===== config.mk =====
export PLATFORM = asap7
export DESIGN_NAME = dual_slope_sequencer
export DESIGN_NICKNAME = d
export VERILOG_FILES = /design/src/rtl/dual_slope_sequencer.sv
export SDC_FILE = /design/constraint.sdc
export NUM_CORES = 1
export LEC_CHECK = 0
export BUFFER_PORTS_ARGS = -buffer_cell BUFx2_ASAP7_75t_R
export CAP_MARGIN = 20
export CORE_MARGIN = 3
export CORE_UTILIZATION = 62
export CORNER = TC
export DETAILED_ROUTE_END_ITERATION = 7
export PLACE_DENSITY_LB_ADDON = 0.2
export SETUP_SLACK_MARGIN = 5.0
export SLEW_MARGIN = 20
export SYNTH_ARGS = -nofsm -noshare
export SYNTH_HDL_FRONTEND = slang
export SYNTH_SLANG_ARGS = --single-unit

===== constraint.sdc =====
# times in ps, capacitances in fF
create_clock -name CP0 -period 520 [get_ports CP0]
set_input_delay 78 -clock CP0 [delete_from_list [all_inputs] [get_ports CP0]]
set_output_delay 78 -clock CP0 [all_outputs]
set_load 1 [all_outputs]

===== src/rtl/dual_slope_sequencer.sv =====
// Conversion-cycle controller for a dual-slope ADC:
// auto-zero, signal integrate, reference de-integrate, latch.
module dual_slope_sequencer #(
  parameter int W         = 12,
  parameter int AZ_CNT    = 4000,
  parameter int INT_CNT   = 4000,
  parameter int DEINT_MAX = 4000,
  parameter int FS_CNT    = 1999,
  parameter int UR_CNT    = 180
) (
  input  logic         CP0,
  input  logic         R_clock,
  input  logic         D,
  input  logic         POL_IN,
  input  logic         DU,
  output logic         AZ,
  output logic         INT_EN,
  output logic         DEINT_EN,
  output logic [W-1:0] RESULT,
  output logic         POL,
  output logic         OVR,
  output logic         UNR,
  output logic         EOC
);

  typedef enum logic [1:0] {
    S_AZ,
    S_INT,
    S_DEINT,
    S_LATCH
  } state_t;

  localparam logic [W-1:0] AZ_LAST  = W'(AZ_CNT - 1);
  localparam logic [W-1:0] INT_LAST = W'(INT_CNT - 1);
  localparam logic [W-1:0] DM_LAST  = W'(DEINT_MAX - 1);
  localparam logic [W-1:0] FS_V     = W'(FS_CNT);
  localparam logic [W-1:0] UR_V     = W'(UR_CNT);

  state_t       state;
  logic [W-1:0] cnt;
  logic         pol_tmp;
  logic         timeout;

  always_ff @(posedge CP0 or posedge R_clock) begin
    if (R_clock) begin
      state    <= S_AZ;
      cnt      <= '0;
      pol_tmp  <= 1'b0;
      timeout  <= 1'b0;
      AZ       <= 1'b1;
      INT_EN   <= 1'b0;
      DEINT_EN <= 1'b0;
      EOC      <= 1'b0;
      RESULT   <= '0;
      POL      <= 1'b0;
      OVR      <= 1'b0;
      UNR      <= 1'b0;
    end else begin
      unique case (state)
        S_AZ: begin
          if (cnt == AZ_LAST) begin
            state  <= S_INT;
            cnt    <= '0;
            AZ     <= 1'b0;
            INT_EN <= 1'b1;
          end else begin
            cnt <= cnt + 1'b1;
          end
        end
        S_INT: begin
          if (cnt == INT_LAST) begin
            pol_tmp  <= POL_IN;
            state    <= S_DEINT;
            cnt      <= '0;
            INT_EN   <= 1'b0;
            DEINT_EN <= 1'b1;
          end else begin
            cnt <= cnt + 1'b1;
          end
        end
        S_DEINT: begin
          // cnt stays frozen through S_LATCH as the conversion count
          if (!D) begin
            state    <= S_LATCH;
            timeout  <= 1'b0;
            DEINT_EN <= 1'b0;
            EOC      <= 1'b1;
          end else if (cnt == DM_LAST) begin
            state    <= S_LATCH;
            cnt      <= cnt + 1'b1;
            timeout  <= 1'b1;
            DEINT_EN <= 1'b0;
            EOC      <= 1'b1;
          end else begin
            cnt <= cnt + 1'b1;
          end
        end
        S_LATCH: begin
          if (DU) begin
            RESULT <= cnt;
            POL    <= pol_tmp;
            OVR    <= (cnt > FS_V) | timeout;
            UNR    <= (cnt < UR_V);
          end
          state <= S_AZ;
          cnt   <= '0;
          EOC   <= 1'b0;
          AZ    <= 1'b1;
        end
        default: begin
          state <= S_AZ;
          cnt   <= '0;
          AZ    <= 1'b1;
        end
      endcase
    end
  end

endmodule


==> results of run 1 <==
==> registers in the layout (all words and copies together) (netlist names) <==
register and flops:
timeout 1, pol_tmp 1, POL 1, EOC 1, AZ 1, RESULT 12, UNR 1, state 2
cnt 12, DEINT_EN 1, OVR 1, INT_EN 1
==> how the worst min path moves through the flow <==
stage | start | end | depth (start not counted)
global placement | timeout$_DFFE_PP0P_ | timeout$_DFFE_PP0P_ | 1
detailed placement | timeout$_DFFE_PP0P_ | timeout$_DFFE_PP0P_ | 1
floorplan | timeout$_DFFE_PP0P_ | timeout$_DFFE_PP0P_ | 1
CTS | POL_IN | pol_tmp$_DFFE_PP0P_ | 2
finish | POL_IN | pol_tmp$_DFFE_PP0P_ | 2
global route | POL_IN | pol_tmp$_DFFE_PP0P_ | 2
==> cell families (layout without fill, tap and decap cells) <==
family,Yosys count,in the layout,share of synthesized area [%]
AOI/OAI and AO/OA,47,47,20.2
xor gates and xnor gates,1,1,0.618
buffers and inverters,35,57,8.54
DFF,35,35,51.1
other,1,35,0.169
and+or+nand+nor,55,55,19.3
==> report_power, final <==
part	internal (mW)	leakage [nW]	total (mW)	switching [mW]
clock network	0.0235	0.921	0.0506	0.0270
logic	0.000588	18.3	0.00448	0.00388
registers	0.0460	5.25	0.0460	0
total	0.0701	24.5	0.101	0.0309
==> per-layer routing <==
metal	wire, microns	global-route usage [%]
M5	13	0.953
M4	44	1.72
M7	0	0
M6	0	0
M3	243	7.57
M2	177	8.02
==> placed cells by master (no fill, tap or decap), types with 7 or more instances in the layout <==
cell         instances
AND3x1              10
DFFASRHQNx1         35
TIEHIx1             35
AO21x1               7
OAI21x1             13
NAND2x1             17
BUFx2               28
INVx1               25
OR2x2               10
OA21x2              18
==> Yosys cell counts, drive strengths merged (2+ instances only) <==
| cell type | instances | share of area, % |
|---|---|---|
| OR3 | 4 | 1.3 |
| OA211 | 4 | 1.8 |
| BUF | 10 | 4.3 |
| OA21 | 18 | 7.1 |
| NAND2 | 17 | 5.7 |
| OR2 | 11 | 3.8 |
| AND2 | 4 | 1.3 |
| AO21 | 7 | 2.4 |
| OR5 | 2 | 0.90 |
| DFFASRHQN | 35 | 51 |
| OR4 | 5 | 2.1 |
| AOI21 | 3 | 1.3 |
| INV | 25 | 4.2 |
| OAI21 | 13 | 5.8 |
| AO31 | 2 | 1.8 |
| AND3 | 10 | 3.4 |
==> metrics by stage <==
stage,hold slack [ps],worst slack (ps),instance area [sq um]
after floorplan,55.1,234,27.4
after CTS,41.4,208,30.2
after detailed placement,58.9,213,29.4
after global placement,58.3,218,29.4
after global routing,39.5,198,30.2
final,42.4,203,30.2
==> cell type report <==
cell class / instances / area share [%]
flip-flops and latches: 35 / 43.9
multi-input cells: 103 / 34.5
inverters: 25 / 3.62
tie cells: 35 / 5.07
repair buffers: 24 / 5.84
clock buffers: 7 / 2.36
well taps: 46 / 4.44
clock inverters: 1 / 0.289
==> worst max-delay path, stage by stage (launching register included) <==
cell and delay [ps]:
DFFASRHQNx1 102, NOR2x1 48, AND2x2 68, OA211x2 65, AO21x1 23
==> out/results.ini, run 1 <==
[placement]
numPortBuffers = 23
gp_congestion = 0.498
dp_hpwl_microns = 368
dp.cells = 268

[worst_setup_path]
r2r_start = state[0]$_DFFE_PP0P_
worstPathMaxFanout = 27
end_kind = register
cp-startpoint = state[0]$_DFFE_PP0P_
r2r_slack_ps = 203
crit_required_ps = 569
crit_arrival_ps = 366
cp-start-kind = register
worstRegToRegCells = 4
path_class = reg2reg
critPathCapture = UNR$_DFFE_PP0P_
timing.rr.end = UNR$_DFFE_PP0P_

[finish]
multi_input_area_sq_um = 10.4
fillers = 201
regArea_sq_um = 13.3
layout-drive-gt1-share_pct = 32.2
n_antenna_cell = 0
finalNonFillerCells = 276
area_delta_synth_final_pct = 16.5
finalNetCount = 234
final_util_pct = 75.7

[detailed_routing]
drtAntennaViolNets = 0
vias = 1706
via_per_inst = 6.18
post_drt_wl_per_cell_microns = 1.74
drc = 0
wirelength_microns = 479
first_iter_violations = 33
firstDrtPassIters = 4

[clock_network]
cts_buffers = 5
htreeDepth = 2
hold_buffers = 0
cts_resized = 0
clkTransAtPathRegs_ps = 33
cts_sinks = 35
cts_setup_buffers = 0
cts-root-buf = BUFx2
cts_tree = built
cts_buffer_depth = 2
insertion_delay_ps = 53

[timing]
final-setup-viol-count = 0
rsz0062_at_grt = no
skew_ps = 4.64
slew_viol_final = 0
worst_slew_pin_slew_ps = 134
timing.fmax_mhz = 3160
min_period_ps = 317
finalSetupTns_ps = 0
layout_worst_path_cycle_share_pct = 60.9
relSlewSlack_pct = 58.1
hold_viol = 0

[power_and_ir_drop]
p_total_mw = 0.101
leakagePower_nw = 24.5
power_density_nw_per_um2 = 3340
peakVddDrop_v = 0.00177

[global_routing]
grt_max_degree = 28
first_global_vias = 1509
grt_overflow = 0
grtUsageTotal_pct = 3.76
grt_pass1_wl_microns = 743

[yosys]
ys_async_sr_fraction_pct = 100
synth-seq-cells = 35
yosysUniqueCellTypes = 25
avgSynthCellArea_sq_um = 0.149
seq_area_frac_synth_pct = 51.1
synth_area_sq_um = 26.0
synth_ff_type = DFFASRHQNx1
synth_warnings = 1
syn_inst = 174

[hold_path]
hp-class = in2reg

[floorplanning]
die_area_sq_um = 155
start_util_pct = 65.0
die_w_microns = 12.5
die_y_microns = 12.5
core-area_sq_um = 39.9
row_count = 23
io_pins = 24

[flow_run]
cap_violations = 0

[status]
status = completed

No activity file was read; power rests on OpenSTA's default activity.
==> run 2, diff against run 1 <==
ABC_AREA = 1   (was unset)
CORE_UTILIZATION = 58   (was 62)
clock period = 320 ps   (was 520 ps; I/O delays follow)
==> out/results.ini, run 2 <==
[floorplanning]
io_pins = 24
core-area_sq_um = 47.0
die_y_microns = 13.0
die_area_sq_um = 169
die_w_microns = 13.0
row_count = 25
start_util_pct = 60.4

[detailed_routing]
first_iter_violations = 29
vias = 1799
wl_m3_microns = 246
m2_length_microns = 186
via_per_inst = 5.69
wl_m4_microns = 50
wirelength_microns = 496
drc = 0
drtAntennaViolNets = 0
post_drt_wl_per_cell_microns = 1.57
firstDrtPassIters = 4

[clock_network]
htreeDepth = 2
cts_setup_buffers = 0
clkTransAtPathRegs_ps = 34
cts_tree = built
cts_resized = 0
insertion_delay_ps = 52
cts-root-buf = BUFx2
cts_sinks = 35
cts_buffers = 5
hold_buffers = 0
cts_buffer_depth = 2

[global_routing]
grt_max_degree = 24
grt_overflow = 0
first_global_vias = 1742
grt_pass1_wl_microns = 827
grtUsageTotal_pct = 3.77

[yosys]
yosysTopAreaCell = DFFASRHQNx1
synth-seq-cells = 35
synth_ff_type = DFFASRHQNx1
ys_async_sr_fraction_pct = 100
seq_area_frac_synth_pct = 46.7
avgSynthCellArea_sq_um = 0.141
synth_most_common_cell = INVx1
yosysUniqueCellTypes = 28
syn_inst = 202
synth_area_sq_um = 28.4
synthTopCellsByCount = INVx1 (39), DFFASRHQNx1 (35), NOR2x1 (29)
synth_top_area_share_pct = 46.7
synth_area_leaders = DFFASRHQNx1 (47%), NOR2x1 (8.9%), INVx1 (6.0%)
synth_warnings = 1

[placement]
gp_congestion = 0.518
numPortBuffers = 23
dp.cells = 308
dp_hpwl_microns = 407

[power_and_ir_drop]
power_density_nw_per_um2 = 5180
p_total_mw = 0.175
peakVddDrop_v = 0.00216
leakagePower_nw = 28.0

[timing]
worst_slew_pin_slew_ps = 136
rsz0062_at_grt = no
hold_viol = 0
final-setup-viol-count = 0
finalSetupTns_ps = 0
relSlewSlack_pct = 57.6
slew_viol_final = 0
layout_worst_path_cycle_share_pct = 88.6
min_period_ps = 283
timing.fmax_mhz = 3530
skew_ps = 4.96

[finish]
layout_common_cells = INVx1 (39), DFFASRHQNx1 (35), TIEHIx1 (35)
finalNetCount = 270
layout_commonest_cell = INVx1
top_regs = RESULT (12), cnt (12), state (2)
area_delta_synth_final_pct = 18.7
layout-drive-gt1-share_pct = 22.9
n_antenna_cell = 0
finalNonFillerCells = 316

[worst_setup_path]
crit_required_ps = 355
worstPathMaxFanout = 6
path_class = reg2reg
crit_arrival_ps = 318
cp-start-kind = register
end_kind = register

[status]
status = completed

[hold_path]
hp-class = in2async

[flow_run]
cap_violations = 0

==> run 2: worst paths after layout <==
check / start / end / slack [ps] / cells past startpoint
max in group asynchronous: R_clock / AZ$_DFFE_PP1P_ / 201 / 3
min: R_clock / RESULT[0]$_DFFE_PP0P_ / 21 / 2
min reg2reg: INT_EN$_DFFE_PP0P_ / INT_EN$_DFFE_PP0P_ / 55 / 1
min in group CP0: POL_IN / pol_tmp$_DFFE_PP0P_ / 22 / 4
max: state[1]$_DFFE_PP0P_ / cnt[9]$_DFFE_PP0P_ / 37 / 6
max reg2reg: state[1]$_DFFE_PP0P_ / cnt[9]$_DFFE_PP0P_ / 37 / 6
==> run 2: area by class of cell <==
cell class	count	area [sq um]
Clock buffer	7	0.744
Clock inverter	1	0.0729
Fill cell	265	13.3
Inverter	44	2.11
Multi-Input combinational cell	118	12.5
Sequential cell	35	13.3
Tap cell	50	1.46
Tie cell	35	1.53
Timing Repair Buffer	26	2.06
==> run 2: kinds of logic (layout without fill, tap and decap cells) <==
family / Yosys count / in the layout / synth area share [%]
AO/OA/AOI/OAI: 43 / 43 / 16.3
buffers and inverters: 48 / 78 / 9.19
other: 1 / 35 / 0.154
AND/OR/NAND/NOR: 73 / 73 / 26.5
flip-flops: 35 / 35 / 46.7
XOR/XNOR: 2 / 2 / 1.13
==> run 2: worst max-delay path, stage by stage, from the launching register on <==
cell         delay (ps)
DFFASRHQNx1          89
INVx4                25
AND3x1               59
NOR2x1               37
NAND2x1              25
OAI21x1              18
NOR2x2               11
==> run 2: per-stage QoR <==
step	setup slack [ps]	utilization, %	cell area (sq um)	hold WS (ps)
global placement	47.1	70.0	32.9	56.5
global route	25.4	71.7	33.7	18.4
detailed placement	41.4	70.0	32.9	56.9
floorplan	66.8	-	29.9	54.8
finish	36.5	71.7	33.7	20.6
CTS	35.1	71.7	33.7	19.8
==> run 2: where the power goes <==
group	total (mW)	internal [mW]	switching, mW
clock network	0.0839	0.0406	0.0433
logic	0.00740	0.00118	0.00619
registers	0.0833	0.0833	0
total	0.175	0.125	0.0495
==> run 2: metal layers <==
metal  vias to the layer above  global-route usage, %  share of wire [%]
M4                          17                   1.78                 10
M2                         993                   8.01                 38
M1                         707                      -                  -
M3                          82                   7.50                 50
M5                           0                  0.993                2.6
M7                           -                      0                  0
M6                           0                      0                  0
==> run 3, diff against run 2 <==
PLACE_DENSITY = 0.9   (was unset)
PLACE_DENSITY_LB_ADDON = unset   (was 0.2)
==> out/results.ini, run 3 (synthesis gave the netlist of run 2 again) <==
[detailed_routing]
via_per_inst = 5.57
vias = 1765
wl_m3_microns = 238
firstDrtPassIters = 2
wirelength_microns = 482
m2_length_microns = 176
wl_m4_microns = 55
drtAntennaViolNets = 0
post_drt_wl_per_cell_microns = 1.52
drc = 0
first_iter_violations = 21

[hold_path]
hp-class = in2async

[clock_network]
cts_buffers = 5
cts_setup_buffers = 0
cts_buffer_depth = 2
cts_tree = built
cts_sinks = 35
cts_resized = 0
insertion_delay_ps = 51
cts-root-buf = BUFx2
clkTransAtPathRegs_ps = 30
htreeDepth = 2
hold_buffers = 0

[floorplanning]
die_area_sq_um = 169
die_w_microns = 13.0
die_y_microns = 13.0
start_util_pct = 60.4
core-area_sq_um = 47.0
row_count = 25
io_pins = 24

[global_routing]
first_global_vias = 1674
grt_pass1_wl_microns = 797
grt_overflow = 0
grtUsageTotal_pct = 3.70
grt_max_degree = 22

[placement]
dp_hpwl_microns = 395
gp_congestion = 0.517
numPortBuffers = 23

[finish]
layout_commonest_cell = INVx1
area_delta_synth_final_pct = 18.9
layout_common_cells = INVx1 (39), DFFASRHQNx1 (35), TIEHIx1 (35)
n_antenna_cell = 0
multi_input_area_sq_um = 12.5
regArea_sq_um = 13.3
layout-drive-gt1-share_pct = 23.2
finalNetCount = 272
fillers = 248
top_regs = RESULT (12), cnt (12), state (2)

[timing]
min_period_ps = 290
skew_ps = 4.12
slew_viol_final = 0
layout_worst_path_cycle_share_pct = 90.5
hold_viol = 0
rsz0062_at_grt = no
final-setup-viol-count = 0
relSlewSlack_pct = 61.4
worst_slew_pin_slew_ps = 123
finalSetupTns_ps = 0
timing.fmax_mhz = 3450

[worst_setup_path]
path_class = reg2reg
worstPathMaxFanout = 7
cp-startpoint = state[1]$_DFFE_PP0P_
r2r_start = state[1]$_DFFE_PP0P_
critPathCapture = cnt[9]$_DFFE_PP0P_
worstPathCellList = INVx4 -> AND3x1 -> NOR2x1 -> NAND2x1 -> OAI21x1 -> NOR2x2
end_kind = register
worstRegToRegCells = 6
timing.rr.end = cnt[9]$_DFFE_PP0P_
slowest_delay_ps = 87
crit_required_ps = 354
r2r_slack_ps = 30
critPathSlowestCell = DFFASRHQNx1
crit_arrival_ps = 324
cp-start-kind = register

[power_and_ir_drop]
p_total_mw = 0.170
power_density_nw_per_um2 = 5030
peakVddDrop_v = 0.00113
leakagePower_nw = 28.1

[flow_run]
cap_violations = 0

[status]
status = completed

==> run 3: changes by cell type in the layout (fill, tap and decap cells not counted) <==
cell    previous run  this run
INVx3              3         2
BUFx3              1         4
BUFx6f             2         1
==> run 3: routing by layer <==
metal / GRT usage, % / up-vias / part of all wire [%]
M1: - / 710 / -
M2: 7.79 / 952 / 37
M3: 7.23 / 87 / 49
M4: 1.81 / 16 / 11
M5: 1.14 / 0 / 2.3
M6: 0 / 0 / 0
M7: 0 / - / 0
==> run 3: worst min-delay path by stage <==
stage	endpoint	from	depth (start not counted)	slack [ps]
finish	RESULT[2]$_DFFE_PP0P_	R_clock	2	19
global route	pol_tmp$_DFFE_PP0P_	POL_IN	4	17
CTS	pol_tmp$_DFFE_PP0P_	POL_IN	4	19
detailed placement	INT_EN$_DFFE_PP0P_	INT_EN$_DFFE_PP0P_	1	57
global placement	INT_EN$_DFFE_PP0P_	INT_EN$_DFFE_PP0P_	1	57
floorplan	INT_EN$_DFFE_PP0P_	INT_EN$_DFFE_PP0P_	1	55
==> run 3: final cells by class <==
| type | instances | area share [%] |
|---|---|---|
| Tie cell | 35 | 4.54 |
| Inverter | 44 | 6.26 |
| Timing Repair Buffer | 28 | 6.44 |
| Multi-Input combinational cell | 118 | 36.9 |
| Sequential cell | 35 | 39.3 |
| Tap cell | 50 | 4.32 |
| Clock buffer | 7 | 2.20 |
==> run 3: power by group <==
part	switching, mW	total (mW)	internal (mW)
Sequential	0	0.0834	0.0834
Clock	0.0398	0.0792	0.0393
Combinational	0.00613	0.00733	0.00118
==> run 3: metrics by stage <==
| step | worst slack [ps] | instances | util (%) | hold WS, ps | cell area, sq um |
|---|---|---|---|---|---|
| after detailed placement | 37.3 | 310 | 70.2 | 56.7 | 33.0 |
| after floorplan | 66.8 | 236 | - | 54.8 | 29.9 |
| after CTS | 30.5 | 317 | 71.8 | 19.1 | 33.8 |
| final | 30.3 | 317 | 71.8 | 19.2 | 33.8 |
| after global placement | 41.1 | 310 | 70.2 | 56.8 | 33.0 |
| after global routing | 20.6 | 317 | 71.8 | 17.3 | 33.8 |
==> run 3: critical path, delay by kind of cell, from the launching register on <==
kind,cells,cell delay (ps)
DFF,1,87
buffers and inverters,1,25
AOI/OAI and AO/OA,1,19
and+or+nand+nor,4,140
